==> config.mk <==
export PLATFORM = ihp-sg13g2
export DESIGN_NAME = pipe_stage_skid
export DESIGN_NICKNAME = d
export VERILOG_FILES = /design/src/rtl/pipe_stage_skid.sv
export SDC_FILE = /design/constraint.sdc
export NUM_CORES = 1
export LEC_CHECK = 0
export BUFFER_PORTS_ARGS = -buffer_cell sg13g2_buf_2
export CORE_ASPECT_RATIO = 0.75
export CORE_MARGIN = 22
export CORE_UTILIZATION = 54
export DETAILED_ROUTE_END_ITERATION = 6
export GPL_TIMING_DRIVEN = 0
export PLACE_DENSITY = 0.84
export RECOVER_POWER = 100
export REMOVE_ABC_BUFFERS = 1
export SYNTH_ARGS = -nofsm -noshare
export SYNTH_HDL_FRONTEND = slang
export SYNTH_SLANG_ARGS = --single-unit
==> constraint.sdc <==
create_clock -name CLK -period 1.3 [get_ports CLK]
set_clock_uncertainty 0.05 [all_clocks]
set_input_delay 0.26 -clock CLK [delete_from_list [all_inputs] [get_ports CLK]]
set_output_delay 0.26 -clock CLK [all_outputs]
set_load 0.005 [all_outputs]
==> src/rtl/pipe_stage_skid.sv <==
// pipe_stage_skid
//   Flow-controlled pipeline stage register with a two-entry skid buffer.
//   Entries leave in arrival order; in_ready, out_valid and count are flop
//   outputs, so neither handshake side sees a combinational ready path.
//
// Ports
//   CLK        clock, all state updates on the rising edge
//   Reset      synchronous active-high reset (priority over everything)
//   Flush      synchronous squash of all held entries
//   in_valid   upstream presents in_pc/in_ir
//   in_ready   stage can accept this cycle (registered)
//   in_pc      upstream PC
//   in_ir      upstream instruction/payload
//   out_valid  out_pc/out_ir hold a valid entry (registered)
//   out_ready  downstream accepts this cycle
//   out_pc     head entry PC
//   out_ir     head entry IR
//   count      number of held entries (0..2)
module pipe_stage_skid #(
  parameter int unsigned          PC_W   = 16,
  parameter int unsigned          IR_W   = 16,
  parameter logic [IR_W-1:0]      NOP_IR = '0
) (
  input  logic            CLK,
  input  logic            Reset,
  input  logic            Flush,
  input  logic            in_valid,
  output logic            in_ready,
  input  logic [PC_W-1:0] in_pc,
  input  logic [IR_W-1:0] in_ir,
  output logic            out_valid,
  input  logic            out_ready,
  output logic [PC_W-1:0] out_pc,
  output logic [IR_W-1:0] out_ir,
  output logic [1:0]      count
);

  typedef enum logic [1:0] {
    S_EMPTY = 2'd0,
    S_ONE   = 2'd1,
    S_FULL  = 2'd2
  } state_t;

  state_t state, state_nxt;

  logic            in_ready_q, out_valid_q;
  logic [1:0]      count_q;
  logic            in_ready_nxt, out_valid_nxt;
  logic [1:0]      count_nxt;

  logic [PC_W-1:0] main_pc, skid_pc;
  logic [IR_W-1:0] main_ir, skid_ir;

  logic            in_fire, out_fire;
  logic            load_main_in, load_main_skid, load_skid;

  assign in_fire  = in_valid & in_ready_q;
  assign out_fire = out_valid_q & out_ready;

  // State register; the handshake flags are registered copies decoded
  // from the next state so they never depend combinationally on inputs.
  always_ff @(posedge CLK) begin
    if (Reset) begin
      state       <= S_EMPTY;
      in_ready_q  <= 1'b1;
      out_valid_q <= 1'b0;
      count_q     <= 2'd0;
    end else begin
      state       <= state_nxt;
      in_ready_q  <= in_ready_nxt;
      out_valid_q <= out_valid_nxt;
      count_q     <= count_nxt;
    end
  end

  // Next-state and datapath load selection.
  always_comb begin
    state_nxt      = state;
    load_main_in   = 1'b0;
    load_main_skid = 1'b0;
    load_skid      = 1'b0;
    if (Flush) begin
      // Any same-cycle in_fire is dropped; an out_fire is simply consumed.
      state_nxt = S_EMPTY;
    end else begin
      case (state)
        S_EMPTY: begin
          if (in_fire) begin
            load_main_in = 1'b1;
            state_nxt    = S_ONE;
          end
        end
        S_ONE: begin
          if (in_fire && out_fire) begin
            load_main_in = 1'b1;
          end else if (out_fire) begin
            state_nxt = S_EMPTY;
          end else if (in_fire) begin
            load_skid = 1'b1;
            state_nxt = S_FULL;
          end
        end
        S_FULL: begin
          if (out_fire) begin
            load_main_skid = 1'b1;
            state_nxt      = S_ONE;
          end
        end
        default: state_nxt = S_EMPTY;
      endcase
    end
  end

  // Output decode of the next state, registered above.
  always_comb begin
    in_ready_nxt  = (state_nxt != S_FULL);
    out_valid_nxt = (state_nxt != S_EMPTY);
    case (state_nxt)
      S_ONE:   count_nxt = 2'd1;
      S_FULL:  count_nxt = 2'd2;
      default: count_nxt = 2'd0;
    endcase
  end

  // Main (head) register: cleared to the bubble on reset/flush, otherwise
  // reloaded only on an advance so out_* stays stable while held.
  always_ff @(posedge CLK) begin
    if (Reset || Flush) begin
      main_pc <= '0;
      main_ir <= NOP_IR;
    end else if (load_main_in) begin
      main_pc <= in_pc;
      main_ir <= in_ir;
    end else if (load_main_skid) begin
      main_pc <= skid_pc;
      main_ir <= skid_ir;
    end
  end

  // Skid register contents are only meaningful in FULL.
  always_ff @(posedge CLK) begin
    if (load_skid) begin
      skid_pc <= in_pc;
      skid_ir <= in_ir;
    end
  end

  assign in_ready  = in_ready_q;
  assign out_valid = out_valid_q;
  assign count     = count_q;
  assign out_pc    = main_pc;
  assign out_ir    = main_ir;

endmodule
==> reports/metrics.cfg, run 1 <==
[outcome]
status = finished with violations
violations = fanout limit

[cells_and_area]
nFillCells = 432
post-route-util_pct = 75.6
design_area_mm2 = 0.00782
multi_input_comb_area_mm2 = 0.00186
final_common_cell = buf_2
layout_common_cells = buf_2 (71), tiehi (70), dfrbpq_1 (67), buf_1 (46), inv_1 (44)
drive_gt1_share_pct = 23.8
fin_nets = 512
syn_to_final_growth_pct = 35.9
diodes = 0
seq_area_mm2 = 0.00343

[clock_tree]
clk_pin_slew_ns = 0.03
cts_tree = done
cts.sinks = 70
h-tree-depth = 4
clock_latency_ns = 0.33
cts_buffer_depth = 2
cts-root-buf = buf_4
cts_inserted_buffers = 17

[die]
die_x_um = 163
start_util_pct = 55.6
n_tap_cell = 0
rows = 23
core_area_mm2 = 0.0103
die-height_um = 133
pin_count = 73
dieArea_mm2 = 0.0218

[logic_synthesis]
seq_area_frac_synth_pct = 59.6
yosys_warnings = 1
ys_types = 19
syn_area_per_cell_um2 = 20.6
synth_area_mm2 = 0.00576
synthCells = 279
ys_ff_latch = 70

[worst_setup_path]
crit_type = flop to flop
startpoint_type = flop
worstPathRequired_ns = 1.46
crit_fanout = 5
crit_arrival_ns = 1.45
worst_setup_path_end_kind = flop

[grt]
antenna_found_initial = 0
grt-ovfl-total = 0
grtUsageTotal_pct = 8.50
grt_max_degree = 17
first_global_vias = 2944
grt_pass1_wl_um = 20200

[placement]
hpwl_um = 9740
place.gp.congestion = 0.516
io_buffers = 72
place_area_mm2 = 0.00689
dpl_worst_slack_ns = -0.909

[timing]
setup_slack_ns = 0.00884
setup_tns_ns = 0
fin_crit_ns = 1.29
rsz0062_at_grt = true
worst_pin_slew_ns = 0.203
post-route-period-util_pct = 99.3
drv_slew = 0
setup_violations = 0
max_freq_mhz = 775
hold_violations = 0
relSlewSlack_pct = 91.9
drv_fanout = 1

[drt]
dr.pass1.iters = 4
drt-vias-per-instance = 5.79
ant_nets = 0
drtIter0Drc = 264
wl_per_cell_um = 28.2
vias = 2798
drc = 0
wirelength_um = 13600

[pwr]
vdd_drop_max_v = 0.0177
powerDensity_mw_per_mm2 = 690
intPower_uw = 4490
p_leak_uw = 0.215
power.total_uw = 5400
power_switching_uw = 902
switching_share_pct = 16.7
seqPwrFrac_pct = 63.2
clkPwrFrac_pct = 28.7
p_comb_share_pct = 8.0

[run]
drv_cap = 0

[hold_path]
min_path_type = input port to flop

-- power groups by stage --
stage                     clock network [µW]  registers [µW]  logic, µW
after global routing                    1660            3430        473
after global placement                     0            3420        351
after detailed placement                   0            3430        379
final                                   1550            3410        432
after CTS                               1570            3410        411
after floorplan                            0            3400        236
-- worst max-delay path, stage by stage, from the launching register on --
cell and delay [ns]:
dfrbpq_2 0.19, nand3b_1 0.14, nor2_2 0.12, buf_8 0.11, buf_16 0.07, and2_2 0.14
buf_8 0.10, buf_1 0.08, mux2_1 0.17
-- through the flow --
stage / hold slack, ns / cells
CTS: 0.0499 / 475
floorplan: 0.238 / 323
global placement: 0.239 / 395
finish: 0.0691 / 483
detailed placement: 0.246 / 431
global route: 0.0499 / 483
-- per-layer routing --
layer | GRT usage (%) | wire length (µm) | vias to the layer above | share of wire (%)
Metal1 | - | - | 1392 | -
Metal2 | 21.5 | 6930 | 1307 | 51
Metal3 | 13.3 | 5950 | 99 | 44
Metal4 | 0.254 | 751 | 0 | 5.5
Metal5 | 0 | 0 | - | 0
-- Yosys cell counts --
library cell	n	area share, %
a21oi_1	5	0.79
buf_2	4	0.63
inv_1	34	3.2
dfrbpq_1	70	60
a221oi_1	35	8.8
or3_1	1	0.22
and2_1	3	0.47
nand2b_1	1	0.16
nand3b_1	1	0.22
buf_1	15	1.9
buf_8	6	2.5
nand2_2	1	0.19
mux2_1	32	10
nor2_2	1	0.19
or2_1	3	0.47
nor3_2	1	0.28
nand2_1	33	4.2
tiehi	1	0.13
a22oi_1	32	6.0
-- flip-flops by register name, indices dropped and copies added, names as in the netlist --
name       cells
count          2
skid_ir       16
out_valid      1
out_pc        16
state          2
in_ready       1
out_ir        16
skid_pc       16
-- what timing repair did --
| action | 4_1_cts | 5_1_grt |
|---|---|---|
| resized for setup | 41 | 16 |
| pin swaps | 2 | 4 |
| setup buffers | 20 | 11 |
| hold buffers | 0 | 0 |
| setup endpoints to repair | 64 | 57 |
-- kinds of logic after synthesis --
group / after synthesis / share of synthesized area, %
AO/OA/AOI/OAI: 72 / 15.6
flip-flops: 70 / 59.6
buffers and inverters: 59 / 8.20
other: 1 / 0.126
multiplexers: 32 / 10.1
AND/OR/NAND/NOR: 45 / 6.37
-- worst paths after layout --
path	endpoint	depth (start not counted)	start	slack (ns)
setup / recovery	skid_pc[9]	8	state[1]	0.009
hold / removal	out_ir[3]	3	in_ir[3]	0.07
setup reg to reg	skid_pc[9]	8	state[1]	0.009
hold reg to reg	out_ir[13]	2	out_ir[13]	0.25
-- layout make-up --
cell class	count	share of cell area (%)
multi-input cells	149	23.8
repair buffers	133	17.7
flip-flops and latches	70	43.9
tie cells	70	6.50
clock buffers	17	5.01
clock inverters	10	0.696
inverters	34	2.37
Note: power is estimated with default switching activity, not from simulation.
==> inputs of run 2 (changes only) <==
--- a/config.mk
+++ b/config.mk
@@ -5,13 +5,14 @@
 export SDC_FILE = /design/constraint.sdc
 export NUM_CORES = 1
 export LEC_CHECK = 0
+export ABC_AREA = 1
 export BUFFER_PORTS_ARGS = -buffer_cell sg13g2_buf_2
 export CORE_ASPECT_RATIO = 0.75
 export CORE_MARGIN = 22
-export CORE_UTILIZATION = 54
+export CORE_UTILIZATION = 55
 export DETAILED_ROUTE_END_ITERATION = 6
 export GPL_TIMING_DRIVEN = 0
-export PLACE_DENSITY = 0.84
+export PLACE_DENSITY = 0.85
 export RECOVER_POWER = 100
 export REMOVE_ABC_BUFFERS = 1
 export SYNTH_ARGS = -nofsm -noshare
==> constraint.sdc (replaced) <==
create_clock -name CLK -period 1.3 [get_ports CLK]
set_clock_uncertainty 0.05 [all_clocks]
set_input_delay 0.26 -clock CLK [delete_from_list [all_inputs] [get_ports CLK]]
set_output_delay 0.26 -clock CLK [all_outputs]
set_load 0.1 [all_outputs]
==> run 2 against run 1 <==
Compared with the run above: the run still ends with fanout limit unresolved; sequential share of layout area shrank 0.29 points; largest cell class unchanged; critical endpoint is now out_pc[1]; die area grew 2.1%; highest routed layer unchanged; first-iteration DRC count shrank 49%; total power grew 1.4%; largest power group unchanged; flip-flop and latch count is the same; worst setup slack gained 0.058 ns; core utilization shrank 0.79 points; non-clock buffer count shrank 23; combinational power grew 20%; hold slack gained 0.0046 ns.
==> reports/metrics.cfg, run 2 <==
[timing]
worst_pin_slew_ns = 0.447
drv_slew = 0
max_freq_mhz = 811
hold_violations = 0
rsz0062_at_grt = false
setup_slack_ns = 0.0664
setup_tns_ns = 0
post-route-period-util_pct = 94.9
drv_fanout = 1
fin_crit_ns = 1.23
setup_violations = 0
relSlewSlack_pct = 82.2

[drt]
ant_nets = 0
drt-vias-per-instance = 5.13
wl_per_cell_um = 23.8
wirelength_um = 12500
vias = 2698
drc = 0
drtIter0Drc = 135
dr.pass1.iters = 4

[cells_and_area]
diodes = 0
drive_gt1_share_pct = 16.5
final_common_cell = tiehi
layout_common_cells = tiehi (70), dfrbpq_1 (69), nand3_1 (65), nor2b_1 (64), buf_1 (51)
fin_nets = 555
syn_to_final_growth_pct = 30.1

[pwr]
power_switching_uw = 976
p_comb_share_pct = 9.5
switching_share_pct = 17.8
vdd_drop_max_v = 0.0119
intPower_uw = 4500
powerDensity_mw_per_mm2 = 696
clkPwrFrac_pct = 28.4
seqPwrFrac_pct = 62.1
p_leak_uw = 0.210

[logic_synthesis]
ys_top_cells_by_count = dfrbpq_1 (70), nand3_1 (65), nor2b_1 (64)
synth_area_leader_cell = dfrbpq_1
syn_area_per_cell_um2 = 17.7
synth_most_common_cell = dfrbpq_1
ys_ff_latch = 70
synth_top_area_share_pct = 56.7
yosys_warnings = 1
ys.flop_type = dfrbpq_1
seq_area_frac_synth_pct = 56.7
ys_types = 16
synthCells = 342
synthTopCellsByArea = dfrbpq_1 (57%), nand3_1 (9.8%), mux2_1 (9.6%)
synth_area_mm2 = 0.00604

[worst_setup_path]
cpMaxStageDelayCell = dfrbpq_1
r2r-start = state[1]
cp_cell_sequence = inv_1 -> nor3_2 -> buf_1 -> buf_1 -> nand3_1 -> nand2_1 -> nor2_1 -> nor2b_1
worst-path-stages = 8
r2r_slack_ns = 0.07
worst_setup_path_end_kind = flop
crit_family = buffers and inverters
crit_path_frequent_cell = buf_1
crit-reg2reg-capture = out_pc[1]
worstPathRequired_ns = 1.46
reg2reg_depth = 8
cpPeakStageDelay_ns = 0.20
crit_type = flop to flop
startpoint_type = flop
crit_fanout = 8
crit_arrival_ns = 1.40
cp_num_buf_inv = 3

[grt]
grt-ovfl-total = 0
grt_pass1_wl_um = 19200
grt_max_degree = 17
grtUsageTotal_pct = 7.87
first_global_vias = 2943
antenna_found_initial = 0

[clock_tree]
clk_pin_slew_ns = 0.03
cts-root-buf = buf_4
cts_buffer_depth = 2
cts.sinks = 70
cts_inserted_buffers = 17
cts_tree = done
clock_latency_ns = 0.33
h-tree-depth = 4

[placement]
io_buffers = 72
place.gp.congestion = 0.517
dpl_worst_slack_ns = -0.720
hpwl_um = 9680

[die]
start_util_pct = 57.5
die_x_um = 165
core_area_mm2 = 0.0105
die-height_um = 135
n_tap_cell = 0
rows = 23
dieArea_mm2 = 0.0222
pin_count = 73

[run]
drv_cap = 0

[hold_path]
hp-start = in_pc[12]
min_path_type = input port to flop
holdPathEnd = skid_pc[12]
holdPathStages = 2

[outcome]
status = finished with violations
violations = fanout limit

-- run 2: kinds of logic (layout without fill, tap and decap cells) --
group,Yosys count,count (layout),synth area share (%)
buffers and inverters,28,143,3.66
flip-flops,70,70,56.7
multiplexers,32,32,9.61
other,1,70,0.120
AND/OR/NAND/NOR,211,211,29.9
-- run 2: power groups by stage --
| stage | logic (µW) | clock network [µW] | registers, µW |
|---|---|---|---|
| 2_1_floorplan | 266 | 0 | 3480 |
| 5_1_grt | 561 | 1650 | 3420 |
| 3_5_place_dp | 487 | 0 | 3430 |
| 6_report | 520 | 1550 | 3400 |
| 4_1_cts | 509 | 1580 | 3400 |
| 3_3_place_gp | 457 | 0 | 3410 |
-- run 2: layout make-up --
type,count,area (µm²)
multi-input combinational,243,2410
timing repair buffer,110,1040
clock inverter,10,54.4
clock buffer,17,392
fill,498,2650
tie,70,508
inverter,6,34.5
sequential,70,3430
-- run 2: stage by stage --
step                      total power (µW)  utilization, %  cells  area [µm²]  hold slack, ns
after floorplan                       3740               -    389        6360           0.250
after global placement                3860            66.6    461        7010           0.259
after detailed placement              3910            69.1    497        7270           0.260
after CTS                             5480            74.4    523        7830          0.0622
after global routing                  5630            74.8    526        7870          0.0549
final                                 5470            74.8    526        7870          0.0738
-- run 2: worst max path at each step --
stage | startpoint | to | slack, ns
3_5_place_dp | out_ready | skid_pc[7] | -0.72
5_1_grt | state[1] | out_pc[9] | 0.001
2_1_floorplan | in_ready | skid_ir[0] | -1.27
4_1_cts | in_ready | skid_pc[7] | 0.002
3_3_place_gp | in_valid | out_valid | -1.88
6_report | state[1] | out_pc[1] | 0.07
-- run 2: worst reg2reg max path: stages, from the launching register on --
cell      delay [ns]
dfrbpq_1        0.20
inv_1           0.08
nor3_2          0.15
buf_1           0.16
buf_1           0.20
nand3_1         0.12
nand2_1         0.06
nor2_1          0.04
nor2b_1         0.05
-- run 2: timing repair --
item / CTS / global route
pin swaps: 0 / 3
gates resized for setup: 30 / 18
endpoints found under the hold margin: 0 / 0
hold buffers: 0 / 0
setup buffers: 1 / 3
setup endpoints to repair: 70 / 54
-- run 2: routing by layer --
layer	global-route usage [%]	vias to the layer above	wire length, µm
Metal3	12.9	32	5650
Metal5	0	-	0
Metal2	19.3	1197	6710
Metal4	0	0	157
Metal1	-	1469	-
==> inputs of run 3 (changes only) <==
--- a/config.mk
+++ b/config.mk
@@ -7,14 +7,15 @@
 export LEC_CHECK = 0
 export ABC_AREA = 1
 export BUFFER_PORTS_ARGS = -buffer_cell sg13g2_buf_2
+export CELL_PAD_IN_SITES_DETAIL_PLACEMENT = 0
+export CELL_PAD_IN_SITES_GLOBAL_PLACEMENT = 1
 export CORE_ASPECT_RATIO = 0.75
 export CORE_MARGIN = 22
-export CORE_UTILIZATION = 55
+export CORE_UTILIZATION = 44
 export DETAILED_ROUTE_END_ITERATION = 6
 export GPL_TIMING_DRIVEN = 0
-export PLACE_DENSITY = 0.85
+export PLACE_DENSITY = 0.84
 export RECOVER_POWER = 100
-export REMOVE_ABC_BUFFERS = 1
 export SYNTH_ARGS = -nofsm -noshare
 export SYNTH_HDL_FRONTEND = slang
 export SYNTH_SLANG_ARGS = --single-unit
==> run 3 against run 2 <==
Compared with the run above: the run still ends with fanout limit unresolved; flip-flop and latch count is the same; via count increased by 0.22%; hold slack hardly changed; combinational power fell by 5.0%; wire length shrank 1.7%; first-iteration DRC count grew 8.9%; non-clock buffer count up 14; final cell count grew 2.7%; maximum frequency rose by 1.7%; sequential share of layout area about the same; critical path type unchanged; largest power group unchanged; highest routed layer is now Metal5.
==> reports/metrics.cfg, run 3 (synthesis gave the netlist of run 2 again) <==
[worst_setup_path]
cp_num_buf_inv = 4
crit_path_frequent_cell = buf_2
crit_fanout = 8
cpMaxStageDelayCell = dfrbpq_1
crit_type = flop to flop
cpPeakStageDelay_ns = 0.20
worstPathRequired_ns = 1.47
crit_arrival_ns = 1.38
crit_family = buffers and inverters
startpoint_type = flop
worst_setup_path_end_kind = flop
cp_cell_sequence = inv_1 -> nor3_2 -> buf_2 -> buf_1 -> buf_2 -> nand3_1 -> nand2_1 -> nor2_1 -> nor2b_1

[pwr]
intPower_uw = 4490
p_leak_uw = 0.373
power.total_uw = 5450
p_comb_share_pct = 9.1
powerDensity_mw_per_mm2 = 693
seqPwrFrac_pct = 62.3
power_switching_uw = 964
switching_share_pct = 17.7
clkPwrFrac_pct = 28.6
vdd_drop_max_v = 0.0118

[clock_tree]
cts_inserted_buffers = 17
postCtsHoldBufs = 0
clk_pin_slew_ns = 0.03
cts-root-buf = buf_4
clock_latency_ns = 0.33
cts.sinks = 70
h-tree-depth = 4
cts_tree = done
cts_buffer_depth = 2

[cells_and_area]
diodes = 0
drive_gt1_share_pct = 17.2
final_common_cell = tiehi
layout_common_cells = tiehi (70), dfrbpq_1 (68), nand3_1 (65), nor2b_1 (64), buf_2 (62)
design_area_mm2 = 0.00787
syn_to_final_growth_pct = 30.2
fin_nets = 569

[placement]
hpwl_um = 9440
place.gp.congestion = 0.500
place_area_mm2 = 0.00735
io_buffers = 72

[timing]
fin_crit_ns = 1.21
whs_ns = 0.0742
rsz0062_at_grt = false
setup_violations = 0
setup_tns_ns = 0
max_freq_mhz = 824
drv_fanout = 1
hold_violations = 0
post-route-period-util_pct = 93.3
worst_pin_slew_ns = 0.429
relSlewSlack_pct = 82.9
drv_slew = 0

[drt]
ant_nets = 0
wl_metal4_um = 182
drc = 0
drt-vias-per-instance = 5.01
dr.pass1.iters = 4
drtIter0Drc = 147
wl_metal2_um = 6440
wirelength_um = 12300
wl_per_cell_um = 22.8
route.metal3.wl_um = 5660
vias = 2704

[outcome]
violations = fanout limit
status = finished with violations

[hold_path]
min_path_type = input port to flop

[grt]
grt_pass1_wl_um = 18900
grt_max_degree = 17
first_global_vias = 2972
antenna_found_initial = 0
grt-ovfl-total = 0
grtUsageTotal_pct = 6.54

[die]
die_x_um = 179
n_tap_cell = 0
start_util_pct = 45.6
pin_count = 73
dieArea_mm2 = 0.0261
die-height_um = 146
core_area_mm2 = 0.0133
rows = 26

[run]
drv_cap = 0

[run 3: changes by cell type in the layout (fill, tap and decap cells not counted), sizes merged]
cell	previous run	this run
buf	127	141
[run 3: metrics by stage]
step | instances | util, % | worst slack [ns]
finish | 540 | 59.3 | 0.0871
global route | 540 | 59.3 | 0.000562
CTS | 538 | 59.5 | 0.0246
detailed placement | 504 | 55.5 | -0.243
global placement | 483 | 54.3 | -0.0350
floorplan | 411 | - | 0.104
[run 3: worst paths after layout]
kind	startpoint	to	slack, ns	cells after the start
worst max-delay path	state[1]	out_ir[11]	0.09	9
worst min-delay path	in_pc[6]	skid_pc[6]	0.07	2
worst max register to register	state[1]	out_ir[11]	0.09	9
worst min register to register	skid_ir[12]	skid_ir[12]	0.27	1
[run 3: cell type report]
cell class,count,area (µm²)
multi-input cells,243,2400
clock inverters,10,54.4
fillers,746,5390
tie cells,70,508
inverters,6,34.5
plain buffers,22,180
clock buffers,17,392
flip-flops and latches,70,3430
repair buffers,102,869
[run 3: per-layer routing]
metal / track usage, % / share of wire [%] / up-vias
Metal2: 15.1 / 52 / 1172
Metal1: - / - / 1502
Metal5: 0 / 0.25 / -
Metal4: 0.103 / 1.5 / 2
Metal3: 11.3 / 46 / 28
[run 3: what timing repair did]
item | CTS | global route
pin swaps | 3 | 2
setup buffers | 7 | 2
setup endpoints to repair | 48 | 49
resized for setup | 13 | 11
[run 3: power by group through the flow]
stage | combinational, µW | sequential (µW) | clock (µW)
2_1_floorplan | 273 | 3480 | 0
3_3_place_gp | 465 | 3410 | 0
3_5_place_dp | 484 | 3430 | 0
4_1_cts | 497 | 3400 | 1590
5_1_grt | 544 | 3420 | 1670
6_report | 494 | 3400 | 1560
